===== src/rtl/rs_pkg.sv =====
// GF(2^8) helpers shared by the Reed-Solomon syndrome path: field constants,
// symbol type, alpha-power table, constant-friendly multiply and FSM states.
package rs_pkg;

  localparam int RS_SYM_W    = 8;
  localparam int FIELD_SIZE  = 1 << RS_SYM_W;
  localparam int FIELD_ORDER = FIELD_SIZE - 1;
  localparam logic [RS_SYM_W:0] FIELD_POLY = 9'h11D;

  typedef logic [RS_SYM_W-1:0] sym_t;

  typedef enum logic {
    ST_IDLE  = 1'b0,
    ST_ACCUM = 1'b1
  } rs_state_e;

  // Multiply by alpha (x): shift left, reduce by the field polynomial on overflow.
  function automatic sym_t gf_xtime(input sym_t a);
    return {a[RS_SYM_W-2:0], 1'b0} ^ (a[RS_SYM_W-1] ? FIELD_POLY[RS_SYM_W-1:0] : '0);
  endfunction

  function automatic logic [FIELD_ORDER*RS_SYM_W-1:0] build_alpha_table();
    logic [FIELD_ORDER*RS_SYM_W-1:0] tbl;
    sym_t p;
    tbl = '0;
    p   = sym_t'(1);
    for (int e = 0; e < FIELD_ORDER; e++) begin
      tbl[e*RS_SYM_W +: RS_SYM_W] = p;
      p = gf_xtime(p);
    end
    return tbl;
  endfunction

  // alpha^0 .. alpha^(FIELD_ORDER-1), entry e in slice e.
  localparam logic [FIELD_ORDER*RS_SYM_W-1:0] ALPHA_TABLE = build_alpha_table();

  function automatic sym_t alpha_pow(input int e);
    return ALPHA_TABLE[(e % FIELD_ORDER)*RS_SYM_W +: RS_SYM_W];
  endfunction

  // Shift-and-add multiply; with a constant b it collapses to an XOR network.
  function automatic sym_t gf_mul(input sym_t a, input sym_t b);
    sym_t acc;
    sym_t sh;
    acc = '0;
    sh  = a;
    for (int i = 0; i < RS_SYM_W; i++) begin
      if (b[i]) acc = acc ^ sh;
      sh = gf_xtime(sh);
    end
    return acc;
  endfunction

endpackage


===== src/rtl/gf_const_mult.sv =====
// Combinational multiply of a GF(2^8) symbol by the constant alpha^EXP.
module gf_const_mult
  import rs_pkg::*;
#(
  parameter int EXP = 1
) (
  input  logic [RS_SYM_W-1:0] sym_i,
  output logic [RS_SYM_W-1:0] sym_o
);

  localparam sym_t COEF = alpha_pow(EXP);

  assign sym_o = gf_mul(sym_i, COEF);

endmodule


===== src/rtl/rs_syndrome_calc.sv =====
// Reed-Solomon syndrome calculator: Horner evaluation of each received frame at
// alpha^1..alpha^(2T). Optional short-frame flag enabled by RS_SYNDROME_LEN_CHECK_EN.
module rs_syndrome_calc
  import rs_pkg::*;
#(
  parameter int SYM_W    = RS_SYM_W,
  parameter int CODE_LEN = 16,
  parameter int T        = 2
) (
  input  logic                   clock,
  input  logic                   reset,
  input  logic                   codewordValidPort,
  input  logic [SYM_W-1:0]       codewordInputPort,
  output logic                   syndromeValidPort,
  output logic [2*T*SYM_W-1:0]   syndromeOutputPort,
  output logic                   errorDetectedPort,
  output logic                   lengthErrorPort
);

  localparam int NSYN  = 2 * T;
  localparam int CNT_W = $clog2(CODE_LEN + 1);

  rs_state_e                     state_q, state_d;
  logic [CNT_W-1:0]              count_q, count_d;
  logic [NSYN-1:0][SYM_W-1:0]    acc_q, acc_d, acc_shift, acc_next;
  logic [NSYN*SYM_W-1:0]         syn_q, syn_d;
  logic                          err_q, err_d;
  logic                          syn_valid_q, syn_valid_d;
  logic                          len_err_q, len_err_d;

  for (genvar j = 0; j < NSYN; j++) begin : g_mult
    gf_const_mult #(.EXP(j + 1)) u_mult (
      .sym_i (acc_q[j]),
      .sym_o (acc_shift[j])
    );
  end

  always_comb begin
    for (int j = 0; j < NSYN; j++) begin
      acc_next[j] = acc_shift[j] ^ codewordInputPort;
    end
  end

  always_comb begin
    state_d     = state_q;
    count_d     = count_q;
    acc_d       = acc_q;
    syn_d       = syn_q;
    err_d       = err_q;
    syn_valid_d = 1'b0;
    len_err_d   = 1'b0;
    case (state_q)
      ST_IDLE: begin
        if (codewordValidPort) begin
          for (int j = 0; j < NSYN; j++) acc_d[j] = codewordInputPort;
          count_d = CNT_W'(1);
          state_d = ST_ACCUM;
        end
      end
      ST_ACCUM: begin
        if (codewordValidPort) begin
          acc_d   = acc_next;
          count_d = count_q + CNT_W'(1);
          // Last symbol: publish straight from the next-state accumulators.
          if (count_q == CNT_W'(CODE_LEN - 1)) begin
            syn_d       = acc_next;
            err_d       = |acc_next;
            syn_valid_d = 1'b1;
            acc_d       = '0;
            count_d     = '0;
            state_d     = ST_IDLE;
          end
        end else begin
          acc_d   = '0;
          count_d = '0;
          state_d = ST_IDLE;
`ifdef RS_SYNDROME_LEN_CHECK_EN
          len_err_d = 1'b1;
`endif
        end
      end
      default: state_d = ST_IDLE;
    endcase
  end

  always_ff @(posedge clock) begin
    if (reset) begin
      state_q     <= ST_IDLE;
      count_q     <= '0;
      acc_q       <= '0;
      syn_q       <= '0;
      err_q       <= 1'b0;
      syn_valid_q <= 1'b0;
      len_err_q   <= 1'b0;
    end else begin
      state_q     <= state_d;
      count_q     <= count_d;
      acc_q       <= acc_d;
      syn_q       <= syn_d;
      err_q       <= err_d;
      syn_valid_q <= syn_valid_d;
      len_err_q   <= len_err_d;
    end
  end

  assign syndromeValidPort  = syn_valid_q;
  assign syndromeOutputPort = syn_q;
  assign errorDetectedPort  = err_q;
  assign lengthErrorPort    = len_err_q;

endmodule


===== config.mk =====
export PLATFORM = ihp-sg13g2
export DESIGN_NAME = rs_syndrome_calc
export DESIGN_NICKNAME = d
export VERILOG_FILES = /design/src/rtl/rs_pkg.sv /design/src/rtl/gf_const_mult.sv /design/src/rtl/rs_syndrome_calc.sv
export SDC_FILE = /design/constraint.sdc
export NUM_CORES = 1
export LEC_CHECK = 0
export BUFFER_PORTS_ARGS = -buffer_cell sg13g2_buf_1
export CORE_ASPECT_RATIO = 1.2
export CORE_UTILIZATION = 35
export DETAILED_ROUTE_END_ITERATION = 10
export MAX_ROUTING_LAYER = Metal4
export PLACE_DENSITY = 0.63
export RECOVER_POWER = 50
export SYNTH_ARGS = -nofsm -noshare
export SYNTH_HDL_FRONTEND = slang
export SYNTH_HIERARCHICAL = 1
export SYNTH_SLANG_ARGS = --single-unit
export TNS_END_PERCENT = 5

===== constraint.sdc =====
create_clock -name clock -period 1.33 [get_ports clock]
set_input_delay 0.0665 -clock clock [delete_from_list [all_inputs] [get_ports clock]]
set_output_delay 0.0665 -clock clock [all_outputs]
set_load 0.05 [all_outputs]

===== ihp-sg13g2_excerpts/config.mk =====
# Excerpt of ihp-sg13g2/config.mk
# A value set with ?= is a default, which the design's own settings replace.
export DONT_USE_CELLS += \
sg13g2_lgcp_1 \
sg13g2_sighold \
sg13g2_slgcp_1 \
sg13g2_dfrbp_2
export IO_PLACER_V ?= Metal2
export IO_PLACER_H ?= Metal3
export MIN_ROUTING_LAYER    ?= Metal2
export MAX_ROUTING_LAYER    ?= Metal5

===== ihp-sg13g2_excerpts/tech.lef =====
# Excerpt of ihp-sg13g2/lef/sg13g2_tech.lef
LAYER Metal1
  TYPE ROUTING ;
  DIRECTION HORIZONTAL ;
  PITCH 0.42 ;
  WIDTH 0.16 ;
END Metal1
LAYER Metal2
  TYPE ROUTING ;
  DIRECTION VERTICAL ;
  PITCH 0.48 ;
  WIDTH 0.20 ;
END Metal2
LAYER Metal3
  TYPE ROUTING ;
  DIRECTION HORIZONTAL ;
  PITCH 0.42 ;
  WIDTH 0.20 ;
END Metal3
LAYER Metal4
  TYPE ROUTING ;
  DIRECTION VERTICAL ;
  PITCH 0.48 ;
  WIDTH 0.20 ;
END Metal4
LAYER Metal5
  TYPE ROUTING ;
  DIRECTION HORIZONTAL ;
  PITCH 0.42 ;
  WIDTH 0.20 ;
END Metal5
# Excerpt of ihp-sg13g2/lef/sg13g2_stdcell.lef
SITE CoreSite
  CLASS CORE ;
  SIZE 0.48 BY 3.78 ;
END CoreSite

===== ihp-sg13g2_excerpts/setRC.tcl =====
# Excerpt of ihp-sg13g2/setRC.tcl
# kohm/um and pF/um, for estimates until the routed wires are extracted.
set_layer_rc -layer Metal2 -resistance 2.53519E-03 -capacitance 1.69121E-04
set_layer_rc -layer Metal3 -resistance 1.54329E-03 -capacitance 1.82832E-04
set_layer_rc -layer Metal4 -resistance 6.31424E-04 -capacitance 1.66454E-04
set_layer_rc -layer Metal5 -resistance 6.84051E-04 -capacitance 8.57431E-05
set_wire_rc -signal -resistance 2.07259E-03 -capacitance 1.73072E-04
set_wire_rc -clock -resistance 2.48603E-03 -capacitance 1.44812E-04

===== ihp-sg13g2_excerpts/cells.lib =====
/* Parts of the Liberty data used for synthesis and timing (excerpt, values as in the source).
   Cells: for some kinds of gate, the type with the most total area after synthesis (run 1). It also
   covers part of the worst setup path after synthesis (run 1). Some of that path's arcs have their
   delay table, with only the index points near the path's slews and loads. Further tables are
   examples, with their first few index points only. Everything else is left out. */
/* ihp-sg13g2/lib/sg13g2_stdcell_typ_1p20V_25C.lib */
library (sg13g2_stdcell_typ_1p20V_25C) {
  delay_model : table_lookup;
  capacitive_load_unit (1,pf);
  leakage_power_unit : "1pW";
  time_unit : "1ns";
  voltage_unit : "1V";
  nom_temperature : 25;
  nom_voltage : 1.2;
  operating_conditions (sg13g2_stdcell_typ_1p20V_25C) {
    process : 1;
    temperature : 25;
    voltage : 1.2;
  }
  lu_table_template (TIMING_DELAY_7x7ds1) {
    variable_1 : input_net_transition;
    variable_2 : total_output_net_capacitance;
  }
  power_lut_template (passive_POWER_7x1ds1) {
    variable_1 : input_transition_time;
  }
  cell (sg13g2_a221oi_1) {
    area : 14.5152;
    cell_leakage_power : 157.856;
    pin (Y) {
      direction : "output";
      function : "!((A1*A2)+(B1*B2)+C1)";
    }
    pin (A1) {
      direction : "input";
      capacitance : 0.00296655;
    }
    pin (A2) {
      direction : "input";
      capacitance : 0.00300247;
    }
    pin (B1) {
      direction : "input";
      capacitance : 0.00292453;
    }
    pin (B2) {
      direction : "input";
      capacitance : 0.00302059;
    }
    pin (C1) {
      direction : "input";
      capacitance : 0.0028559;
    }
  }
  cell (sg13g2_dfrbpq_1) {
    area : 48.9888;
    cell_leakage_power : 510.516;
    pin (Q) {
      direction : "output";
      function : "IQ";
      timing () {
        related_pin : "CLK";
        timing_sense : non_unate;
        timing_type : rising_edge;
        cell_rise (TIMING_DELAY_7x7ds1) {
          index_1 ("0.0186, 0.0966");
          index_2 ("0.001, 0.0234, 0.039");
          values ( \
            "0.156312, 0.221556, 0.264872", \
            "0.193883, 0.259702, 0.303134" \
          );
        }
      }
    }
    pin (CLK) {
      direction : "input";
      capacitance : 0.00276968;
      internal_power () {
        rise_power (passive_POWER_7x1ds1) {
          index_1 ("0.0186, 0.0966, 0.174");
          values ( \
            "0.0110468, 0.0106605, 0.0106869" \
          );
        }
      }
    }
    pin (D) {
      direction : "input";
      capacitance : 0.00141962;
    }
    pin (RESET_B) {
      direction : "input";
      capacitance : 0.00508666;
    }
    ff (IQ,IQN) {
      clear : "RESET_B'";
      clocked_on : "CLK";
      next_state : "D";
    }
  }
  cell (sg13g2_nand2_1) {
    area : 7.2576;
    cell_leakage_power : 81.2456;
    pin (Y) {
      direction : "output";
      function : "!(A*B)";
    }
    pin (A) {
      direction : "input";
      capacitance : 0.00288593;
    }
    pin (B) {
      direction : "input";
      capacitance : 0.00297812;
    }
  }
  cell (sg13g2_nand4_1) {
    area : 10.8864;
    pin (Y) {
      direction : "output";
      function : "!(A*B*C*D)";
      timing () {
        related_pin : "D";
        timing_sense : negative_unate;
        timing_type : combinational;
        cell_fall (TIMING_DELAY_7x7ds1) {
          index_1 ("0.0966, 0.174");
          index_2 ("0.001, 0.0234, 0.039");
          values ( \
            "0.108794, 0.289985, 0.412895", \
            "0.1265, 0.313436, 0.436884" \
          );
        }
      }
    }
    pin (A) {
      direction : "input";
      capacitance : 0.00287103;
    }
    pin (B) {
      direction : "input";
      capacitance : 0.00301034;
    }
    pin (C) {
      direction : "input";
      capacitance : 0.00302907;
    }
    pin (D) {
      direction : "input";
      capacitance : 0.00299934;
    }
  }
  cell (sg13g2_nor3_1) {
    area : 9.072;
    pin (Y) {
      direction : "output";
      function : "!(A+B+C)";
      timing () {
        related_pin : "C";
        timing_sense : negative_unate;
        timing_type : combinational;
        cell_fall (TIMING_DELAY_7x7ds1) {
          index_1 ("0.0966, 0.174");
          index_2 ("0.001, 0.0234");
          values ( \
            "0.0474234, 0.119443", \
            "0.0598103, 0.153787" \
          );
        }
      }
    }
    pin (A) {
      direction : "input";
      capacitance : 0.00301098;
    }
    pin (B) {
      direction : "input";
      capacitance : 0.00302226;
    }
    pin (C) {
      direction : "input";
      capacitance : 0.00289876;
    }
  }
  cell (sg13g2_nor3_2) {
    area : 16.3296;
    cell_leakage_power : 185.71;
    pin (Y) {
      direction : "output";
      function : "!(A+B+C)";
    }
    pin (A) {
      direction : "input";
      capacitance : 0.00575969;
    }
    pin (B) {
      direction : "input";
      capacitance : 0.0057518;
    }
    pin (C) {
      direction : "input";
      capacitance : 0.00557185;
    }
  }
  cell (sg13g2_nor4_1) {
    area : 10.8864;
    pin (Y) {
      direction : "output";
      function : "!(A+B+C+D)";
      timing () {
        related_pin : "C";
        timing_sense : negative_unate;
        timing_type : combinational;
        cell_rise (TIMING_DELAY_7x7ds1) {
          index_1 ("0.0186, 0.0966");
          index_2 ("0.001, 0.0234, 0.039");
          values ( \
            "0.0976314, 0.364548, 0.54786", \
            "0.121566, 0.390387, 0.574334" \
          );
        }
      }
    }
    pin (A) {
      direction : "input";
      capacitance : 0.00298675;
    }
    pin (B) {
      direction : "input";
      capacitance : 0.003003;
    }
    pin (C) {
      direction : "input";
      capacitance : 0.00297233;
    }
    pin (D) {
      direction : "input";
      capacitance : 0.00283259;
    }
  }
  cell (sg13g2_xnor2_1) {
    area : 14.5152;
    pin (Y) {
      direction : "output";
      function : "!(A^B)";
      timing () {
        related_pin : "A";
        timing_sense : non_unate;
        timing_type : combinational;
        cell_fall (TIMING_DELAY_7x7ds1) {
          index_1 ("0.0966, 0.174");
          index_2 ("0.001, 0.0234");
          values ( \
            "0.0771565, 0.180533", \
            "0.0959418, 0.212407" \
          );
        }
      }
    }
    pin (A) {
      direction : "input";
      capacitance : 0.00562179;
    }
    pin (B) {
      direction : "input";
      capacitance : 0.00508831;
    }
  }
  cell (sg13g2_xor2_1) {
    area : 14.5152;
    cell_leakage_power : 184.817;
    pin (X) {
      direction : "output";
      function : "(A^B)";
    }
    pin (A) {
      direction : "input";
      capacitance : 0.00574527;
    }
    pin (B) {
      direction : "input";
      capacitance : 0.00513561;
    }
  }
}

## The excerpt's cells in the synthesized netlist (run 1)

Cells by type:

| library cell | count | area of all instances (µm²) |
|---|---|---|
| dfrbpq_1 | 72 | 3527.2 |
| xor2_1 | 43 | 624.2 |
| nor3_2 | 30 | 489.9 |
| nand2_1 | 57 | 413.7 |
| a221oi_1 | 28 | 406.4 |
| xnor2_1 | 15 | 217.7 |
| nor4_1 | 8 | 87.1 |
| nor3_1 | 9 | 81.6 |
| nand4_1 | 3 | 32.7 |
| types not in the excerpt (20) | 231 | 2084.7 |
| all cells | 496 | 7965.1 |

## Worst setup path after synthesis (run 1), arc by arc

OpenSTA, ideal clock, no wires.

- Kind: flip-flop to flip-flop
- Clock arrival at the launching flip-flop: 0.0000 ns

Arc by arc:

| library cell | pins | edge in and out | input slew (ns) | load (pF) | arc delay (ns) |
|---|---|---|---|---|---|
| dfrbpq_1 | CLK -> Q | rise -> rise | 0.0000 | 0.0196 | 0.2014 |
| xor2_1 | B -> X | rise -> rise | 0.0886 | 0.0173 | 0.1980 |
| xnor2_1 | A -> Y | rise -> fall | 0.1711 | 0.0110 | 0.1473 |
| xor2_1 | B -> X | fall -> fall | 0.0968 | 0.0058 | 0.1256 |
| nor4_1 | C -> Y | fall -> rise | 0.0738 | 0.0031 | 0.1400 |
| nand4_1 | D -> Y | rise -> fall | 0.1191 | 0.0030 | 0.1299 |
| nor4_1 | C -> Y | fall -> rise | 0.0854 | 0.0030 | 0.1418 |
| nor3_1 | C -> Y | rise -> fall | 0.1190 | 0.0014 | 0.0525 |

- Arrival: 1.1366 ns
- Data required time: 1.2016 ns
- Setup slack: 0.0650 ns

==> results_dict.tcl, run 1 <==
set metrics [dict create \
    cts_buffer_depth 2 \
    place.gp.congestion 0.558 \
    final_area_mm2 0.00983 \
    holdPathStages 2 \
    synth-xor-area-share 0.106 \
    synth.top_cell.area_share 0.443 \
    ir_drop_v 0.0192 \
    port-buffer-count 44 \
    period_share 0.990 \
    r2r_end "errorDetectedPort" \
    cts_tree "done" \
    seq_area_frac_synth 0.443 \
    io_pins 46 \
    ant_nets 0 \
    slowest_stage "dfrbpq_2" \
    post_layout_nonfiller_instances 672 \
    syn_avg_cell_area_um2 16.1 \
    r2r_setup_slack_ns 0.01 \
    cts-htree-levels 4 \
    cts_buffers 17 \
    critPathLaunch "acc_q[14]" \
    cpMostUsedCell "xnor2_1" \
    required_ns 1.51 \
    worstSetupStartpointType "flip-flop" \
    clock_latency_ns 0.30 \
    antenna_cells 0 \
    fin_nets 677 \
    max_stage_delay_ns 0.21 \
    utilization 0.441 \
    ys_seq_elements 72 \
    cpLargestDelayFamily "simple AND/OR/NAND/NOR gates" \
    fin_setup_tns_ns 0 \
    power.total_mw 6.38 \
    synth_cell_types 29 \
    violations "max-fanout violations" \
    path_cells "xnor2_1, xnor2_1, xor2_1, nor3_2, nand4_1, nor4_2, nor3_1" \
    postPlaceCellArea_mm2 0.00894 \
    synthTopCellsByArea "dfrbpq_1 44%, xor2_1 7.8%, nor3_2 6.2%, nand2_1 5.2%, a221oi_1 5.1%" \
    slew_headroom 0.906 \
    drc 0 \
    wl_per_cell_um 23.8 \
    synth_comb_area_leader "simple AND/OR/NAND/NOR gates" \
    hold_start "reset" \
    slew_viol_final 0 \
    crit_fanout 5 \
    cts.reportedPaths.clkPinSlew_ns 0.03 \
    yosysTopAreaCell "dfrbpq_1" \
    p_leak_nw 828 \
    r2r-start "acc_q[14]" \
    hpwl_mm 12.9 \
    grtUsageTotal 0.0887 \
    grt_pass1_vias 3821 \
    drtPass1Iterations 4 \
    setup_violations 0 \
    synth.area.mux_share 0 \
    fp.dieArea_mm2 0.0346 \
    holdWs_ns 0.0629 \
    pre_cts_ws_ns -0.000762 \
    rsz0062_at_grt "yes" \
    synthSimpleGateAreaFrac 0.243 \
    synth_compound_area_frac 0.112 \
    syn2layout_area_growth_pct 23.5 \
    hp-class "in -> reg" \
    wl_metal3_mm 6.13 \
    fp-row-count 43 \
    start_util 0.357 \
    grt_pass1_wl_mm 24.7 \
    worst_pin_slew_ns 0.235 \
    fanout_violations 1 \
    viasPerCell 5.64 \
    grt_max_degree 17 \
    cts_sinks 72 \
    status "complete, but fails checks" \
    end_kind "flip-flop" \
    drive_above_1_share 0.143 \
    synthCells 496 \
    power_density_mw_per_mm2 649 \
    critPathKind "reg -> reg" \
    fin_skew_ns 0.00484 \
    gr-total-overflow 0 \
    metal2_length_mm 8.99 \
    fin_ws_ns 0.0127 \
    routed_wl_mm 16.0 \
    maxCapViolations 0 \
    arrival_ns 1.49 \
    die_y_um 200 \
    synth.cell_area_mm2 0.00797 \
    die_w_um 173 \
    dp.cells 640 \
    taps 0 \
    root_buffer "buf_8" \
    cp_num_buf_inv 0 \
    hold_end "acc_q[15]" \
    core-area_mm2 0.0223 \
    fmax_mhz 759 \
    hold_viol_final 0 \
    drtIter0Drc 251 \
    antenna_found_initial 0 \
    period_minus_slack_ns 1.32 \
    wl_metal4_um 899 \
    synth_warnings 7 \
    num_vias 3792 \
    reg2regPathDepth 7 \
]
-- cell usage in the layout (no fill, tap or decap), types with 3 or more instances in the layout --
cell type / instances
a21o_1: 7
a21oi_1: 10
a221oi_1: 28
buf_1: 112
buf_16: 16
buf_2: 4
buf_4: 3
buf_8: 8
dfrbpq_1: 69
dfrbpq_2: 3
inv_1: 46
nand2_1: 58
nand2b_1: 3
nand4_1: 3
nor2_1: 47
nor2_2: 29
nor2b_1: 9
nor3_1: 10
nor3_2: 29
nor4_1: 4
nor4_2: 4
o21ai_1: 31
tiehi: 72
xnor2_1: 15
xor2_1: 43
-- kinds of logic after synthesis --
logic type                after synthesis
xor gates and xnor gates               58
AOI/OAI and AO/OA                      78
buffers and inverters                  85
DFF                                    72
and+or+nand+nor                       201
other                                   2
-- area by class of cell --
type                       instances  area [um^2]
inverter                          38          207
clock buffer                      17          749
sequential                        72         3530
clock inverter                     8         43.5
timing repair buffer             127         1070
multi-input combinational        337         3700
tie                               73          530
fill                            1370        12500
-- cells in the mapped netlist (all sizes together) --
library cell,count
and3,2
a22oi,2
or2,1
a21o,7
nand2,58
a221oi,28
xnor2,15
o21ai,31
and2,2
dfrbpq,72
inv,38
nor2,76
buf,47
nor4,8
nor3,39
xor2,43
nand2b,3
a21oi,10
tiehi,1
nand4,3
tielo,1
nor2b,9
-- worst max path at each step --
stage	to	cells after the start	slack, ns
floorplan	errorDetectedPort	7	0.07
CTS	errorDetectedPort	7	0.004
finish	errorDetectedPort	7	0.01
global placement	errorDetectedPort	7	0.06
detailed placement	errorDetectedPort	7	-0.0008
global route	errorDetectedPort	7	-0.12
-- power breakdown --
group          switching, mW  total (mW)  internal [mW]
Clock                  0.755        2.57           1.82
Combinational          0.437       0.726          0.289
Sequential            0.0540        3.09           3.03
Total                   1.25        6.38           5.14
-- layer usage --
| metal | GRT usage | share of wire |
|---|---|---|
| Metal5 | - | 0 |
| Metal3 | 0.0885 | 0.38 |
| Metal4 | 0 | 0.056 |
| Metal2 | 0.178 | 0.56 |
-- repair_timing --
| item | in CTS | in global routing |
|---|---|---|
| hold endpoints to repair | 1 | 0 |
| hold buffers | 1 | 0 |
| setup buffers | 1 | 5 |
| gates resized for setup | 1 | 8 |
| setup endpoints to repair | 1 | 13 |
| pin swaps | 3 | 12 |
-- state kept, by name, summed over array words and instances (netlist names) --
name / flops
syndromeOutputPort: 32
acc_q: 32
syndromeValidPort: 1
errorDetectedPort: 1
count_q: 5
state_q: 1
No activity file was read; power rests on OpenSTA's default activity.
==> run 2: changes to the inputs <==
--- a/config.mk
+++ b/config.mk
@@ -10,10 +10,9 @@
 export CORE_UTILIZATION = 35
 export DETAILED_ROUTE_END_ITERATION = 10
 export MAX_ROUTING_LAYER = Metal4
-export PLACE_DENSITY = 0.63
+export PLACE_DENSITY = 0.64
 export RECOVER_POWER = 50
 export SYNTH_ARGS = -nofsm -noshare
 export SYNTH_HDL_FRONTEND = slang
-export SYNTH_HIERARCHICAL = 1
 export SYNTH_SLANG_ARGS = --single-unit
 export TNS_END_PERCENT = 5
==> constraint.sdc (replaced) <==
create_clock -name clock -period 1.2 [get_ports clock]
set_input_delay 0.06 -clock clock [delete_from_list [all_inputs] [get_ports clock]]
set_output_delay 0.06 -clock clock [all_outputs]
set_load 0.05 [all_outputs]
==> run 2 against run 1 <==
  * Global-route usage is 0.34 points higher
  * The run still ends with max-fanout violations unresolved
  * Critical path depth is 2 lower
  * Utilization is 0.66 points higher
==> results_dict.tcl, run 2 <==
set metrics [dict create \
    status "complete, but fails checks" \
    violations "max-fanout violations" \
    netlist_top_cells_count "72 x dfrbpq_1, 70 x nor2_1, 50 x a21oi_1" \
    cts_buffer_depth 2 \
    synthCells 465 \
    endpoint "errorDetectedPort" \
    r2r_setup_slack_ns 0.08 \
    wl_per_cell_um 24.1 \
    post_layout_nonfiller_instances 626 \
    yosysTopAreaCell "dfrbpq_1" \
    fin_skew_ns 0.0118 \
    arrival_ns 1.29 \
    hold_viol_final 0 \
    grt_max_degree 17 \
    die_w_um 168 \
    r2r-start "acc_q[21]" \
    fp.dieArea_mm2 0.0325 \
    fp-row-count 41 \
    slew_headroom 0.891 \
    worstSetupStartpointType "flip-flop" \
    grt_pass1_wl_mm 23.8 \
    start_util 0.361 \
    p_leak_nw 748 \
    antenna_cells 0 \
    max_stage_delay_ns 0.27 \
    yosysMostFrequentCell "dfrbpq_1" \
    core-area_mm2 0.0205 \
    cts-htree-levels 4 \
    dp.cells 601 \
    drc 0 \
    cts_sinks 72 \
    postPlaceCellArea_mm2 0.00836 \
    ir_drop_v 0.00552 \
    rsz0062_at_grt "no" \
    syn2layout_area_growth_pct 23.9 \
    drive_above_1_share 0.0815 \
    routed_wl_mm 15.1 \
    nFillCells 1270 \
    maxCapViolations 0 \
    num_vias 3494 \
    worst_pin_slew_ns 0.274 \
    hp-class "in -> reg" \
    synth_cell_types 35 \
    hpwl_mm 12.2 \
    period_share 0.934 \
    holdWs_ns 0.0458 \
    viasPerCell 5.58 \
    utilization 0.447 \
    setup_violations 0 \
    antenna_found_initial 0 \
    syn_avg_cell_area_um2 15.9 \
    fmax_mhz 892 \
    drtPass1Iterations 4 \
    io_pins 46 \
    seq_area_frac_synth 0.478 \
    slew_viol_final 0 \
    grtUsageTotal 0.0921 \
    taps 0 \
    gr-total-overflow 0 \
    required_ns 1.37 \
    final_common_cell "buf_1" \
    ys_seq_elements 72 \
    synth.top_cell.area_share 0.478 \
    critPathLaunch "acc_q[21]" \
    drtIter0Drc 181 \
    synth_warnings 1 \
    crit_fanout 6 \
    cpMostUsedCell "xnor2_1" \
    fin_setup_tns_ns 0 \
    dominantRegCellSynth "dfrbpq_1" \
    period_minus_slack_ns 1.12 \
    cts_buffers 17 \
    synth.cell_area_mm2 0.00739 \
    reg2regPathDepth 5 \
    power_density_mw_per_mm2 751 \
    ant_nets 0 \
    end_kind "flip-flop" \
    place.gp.congestion 0.589 \
    die_y_um 194 \
    clock_latency_ns 0.30 \
    cts_tree "done" \
    r2r_end "errorDetectedPort" \
    port-buffer-count 44 \
    slowest_stage "dfrbpq_1" \
    fanout_violations 1 \
    grt_pass1_vias 3665 \
    layout_common_cells "86 x buf_1, 72 x tiehi, 70 x nor2_1" \
    fin_nets 631 \
    critPathKind "reg -> reg" \
    cts.reportedPaths.clkPinSlew_ns 0.03 \
    path_cells "xnor2_1, xnor2_1, or4_1, nor4_2, a221oi_1" \
    synthTopCellsByArea "dfrbpq_1 48%, xnor2_1 7.3%, nor2_1 6.9%, a21oi_1 6.1%, nor3_1 5.2%" \
    final_area_mm2 0.00915 \
    root_buffer "buf_8" \
    cts_hold_buf 0 \
]
-- run 2: changes by cell type after synthesis, moves of 23 or more --
| cell | before | now |
|---|---|---|
| nor2_2 | 29 | 1 |
| a21oi_1 | 10 | 50 |
| nor3_1 | 9 | 42 |
| nor2_1 | 47 | 70 |
| xor2_1 | 43 | 20 |
| nor3_2 | 30 | 0 |
-- run 2: final cells by class --
class / count / area (um^2) / share of cell area
sequential: 72 / 3540 / 0.386
multi-input combinational: 328 / 3230 / 0.353
timing repair buffer: 109 / 962 / 0.105
clock buffer: 17 / 749 / 0.0819
tie: 73 / 530 / 0.0579
inverter: 19 / 103 / 0.0113
clock inverter: 8 / 43.5 / 0.00476
-- run 2: layer usage --
metal	GRT usage	wire length [um]	vias to the layer above
Metal4	0.000866	716	0
Metal2	0.176	8000	1573
Metal5	-	0	-
Metal3	0.0978	6350	83
Metal1	-	-	1838
-- run 2: worst min-delay path by stage --
stage               cells past startpoint       start                      to  slack (ns)
finish                                  2       reset  syndromeOutputPort[16]        0.05
floorplan                               3       reset              count_q[4]        0.23
global route                            2       reset               acc_q[17]        0.05
CTS                                     2       reset               acc_q[17]        0.05
global placement                        2  count_q[4]              count_q[4]        0.26
detailed placement                      2  count_q[4]              count_q[4]        0.27
-- run 2: kinds of logic (layout without fill, tap and decap cells) --
group | count (synthesis) | after routing | share of synthesized area
compound gates | 80 | 80 | 0.108
flops | 72 | 72 | 0.478
buf+inv | 63 | 153 | 0.0840
simple gates | 190 | 190 | 0.214
other cells | 2 | 73 | 0.00197
xor+xnor | 57 | 57 | 0.112
mux | 1 | 1 | 0.00270
-- run 2: power by group --
group          internal [mW]  total, mW  switching, mW
combinational          0.247      0.626          0.379
sequential              3.36       3.42         0.0617
clock                   2.01       2.83          0.815
-- run 2: repair_timing --
| item | 4_1_cts | 5_1_grt |
|---|---|---|
| gates resized for setup | 0 | 10 |
| endpoints found under the setup margin | 0 | 17 |
| hold endpoints to repair | 0 | 0 |
| setup buffers | 0 | 0 |
-- run 2: worst max-delay path: cells and delay by family (launching register included) --
kind	cells	cell delay [ns]
XOR/XNOR	2	0.32
AO/OA/AOI/OAI	1	0.08
AND/OR/NAND/NOR	2	0.32
flip-flops	1	0.27
-- run 2: through the flow --
step / setup WS, ns / total power [mW]
3_5_place_dp: 0.0546 / 4.06
3_3_place_gp: 0.0620 / 4.05
6_report: 0.0792 / 6.87
5_1_grt: 0.00837 / 7.11
4_1_cts: 0.0359 / 6.93
2_1_floorplan: 0.0283 / 3.88
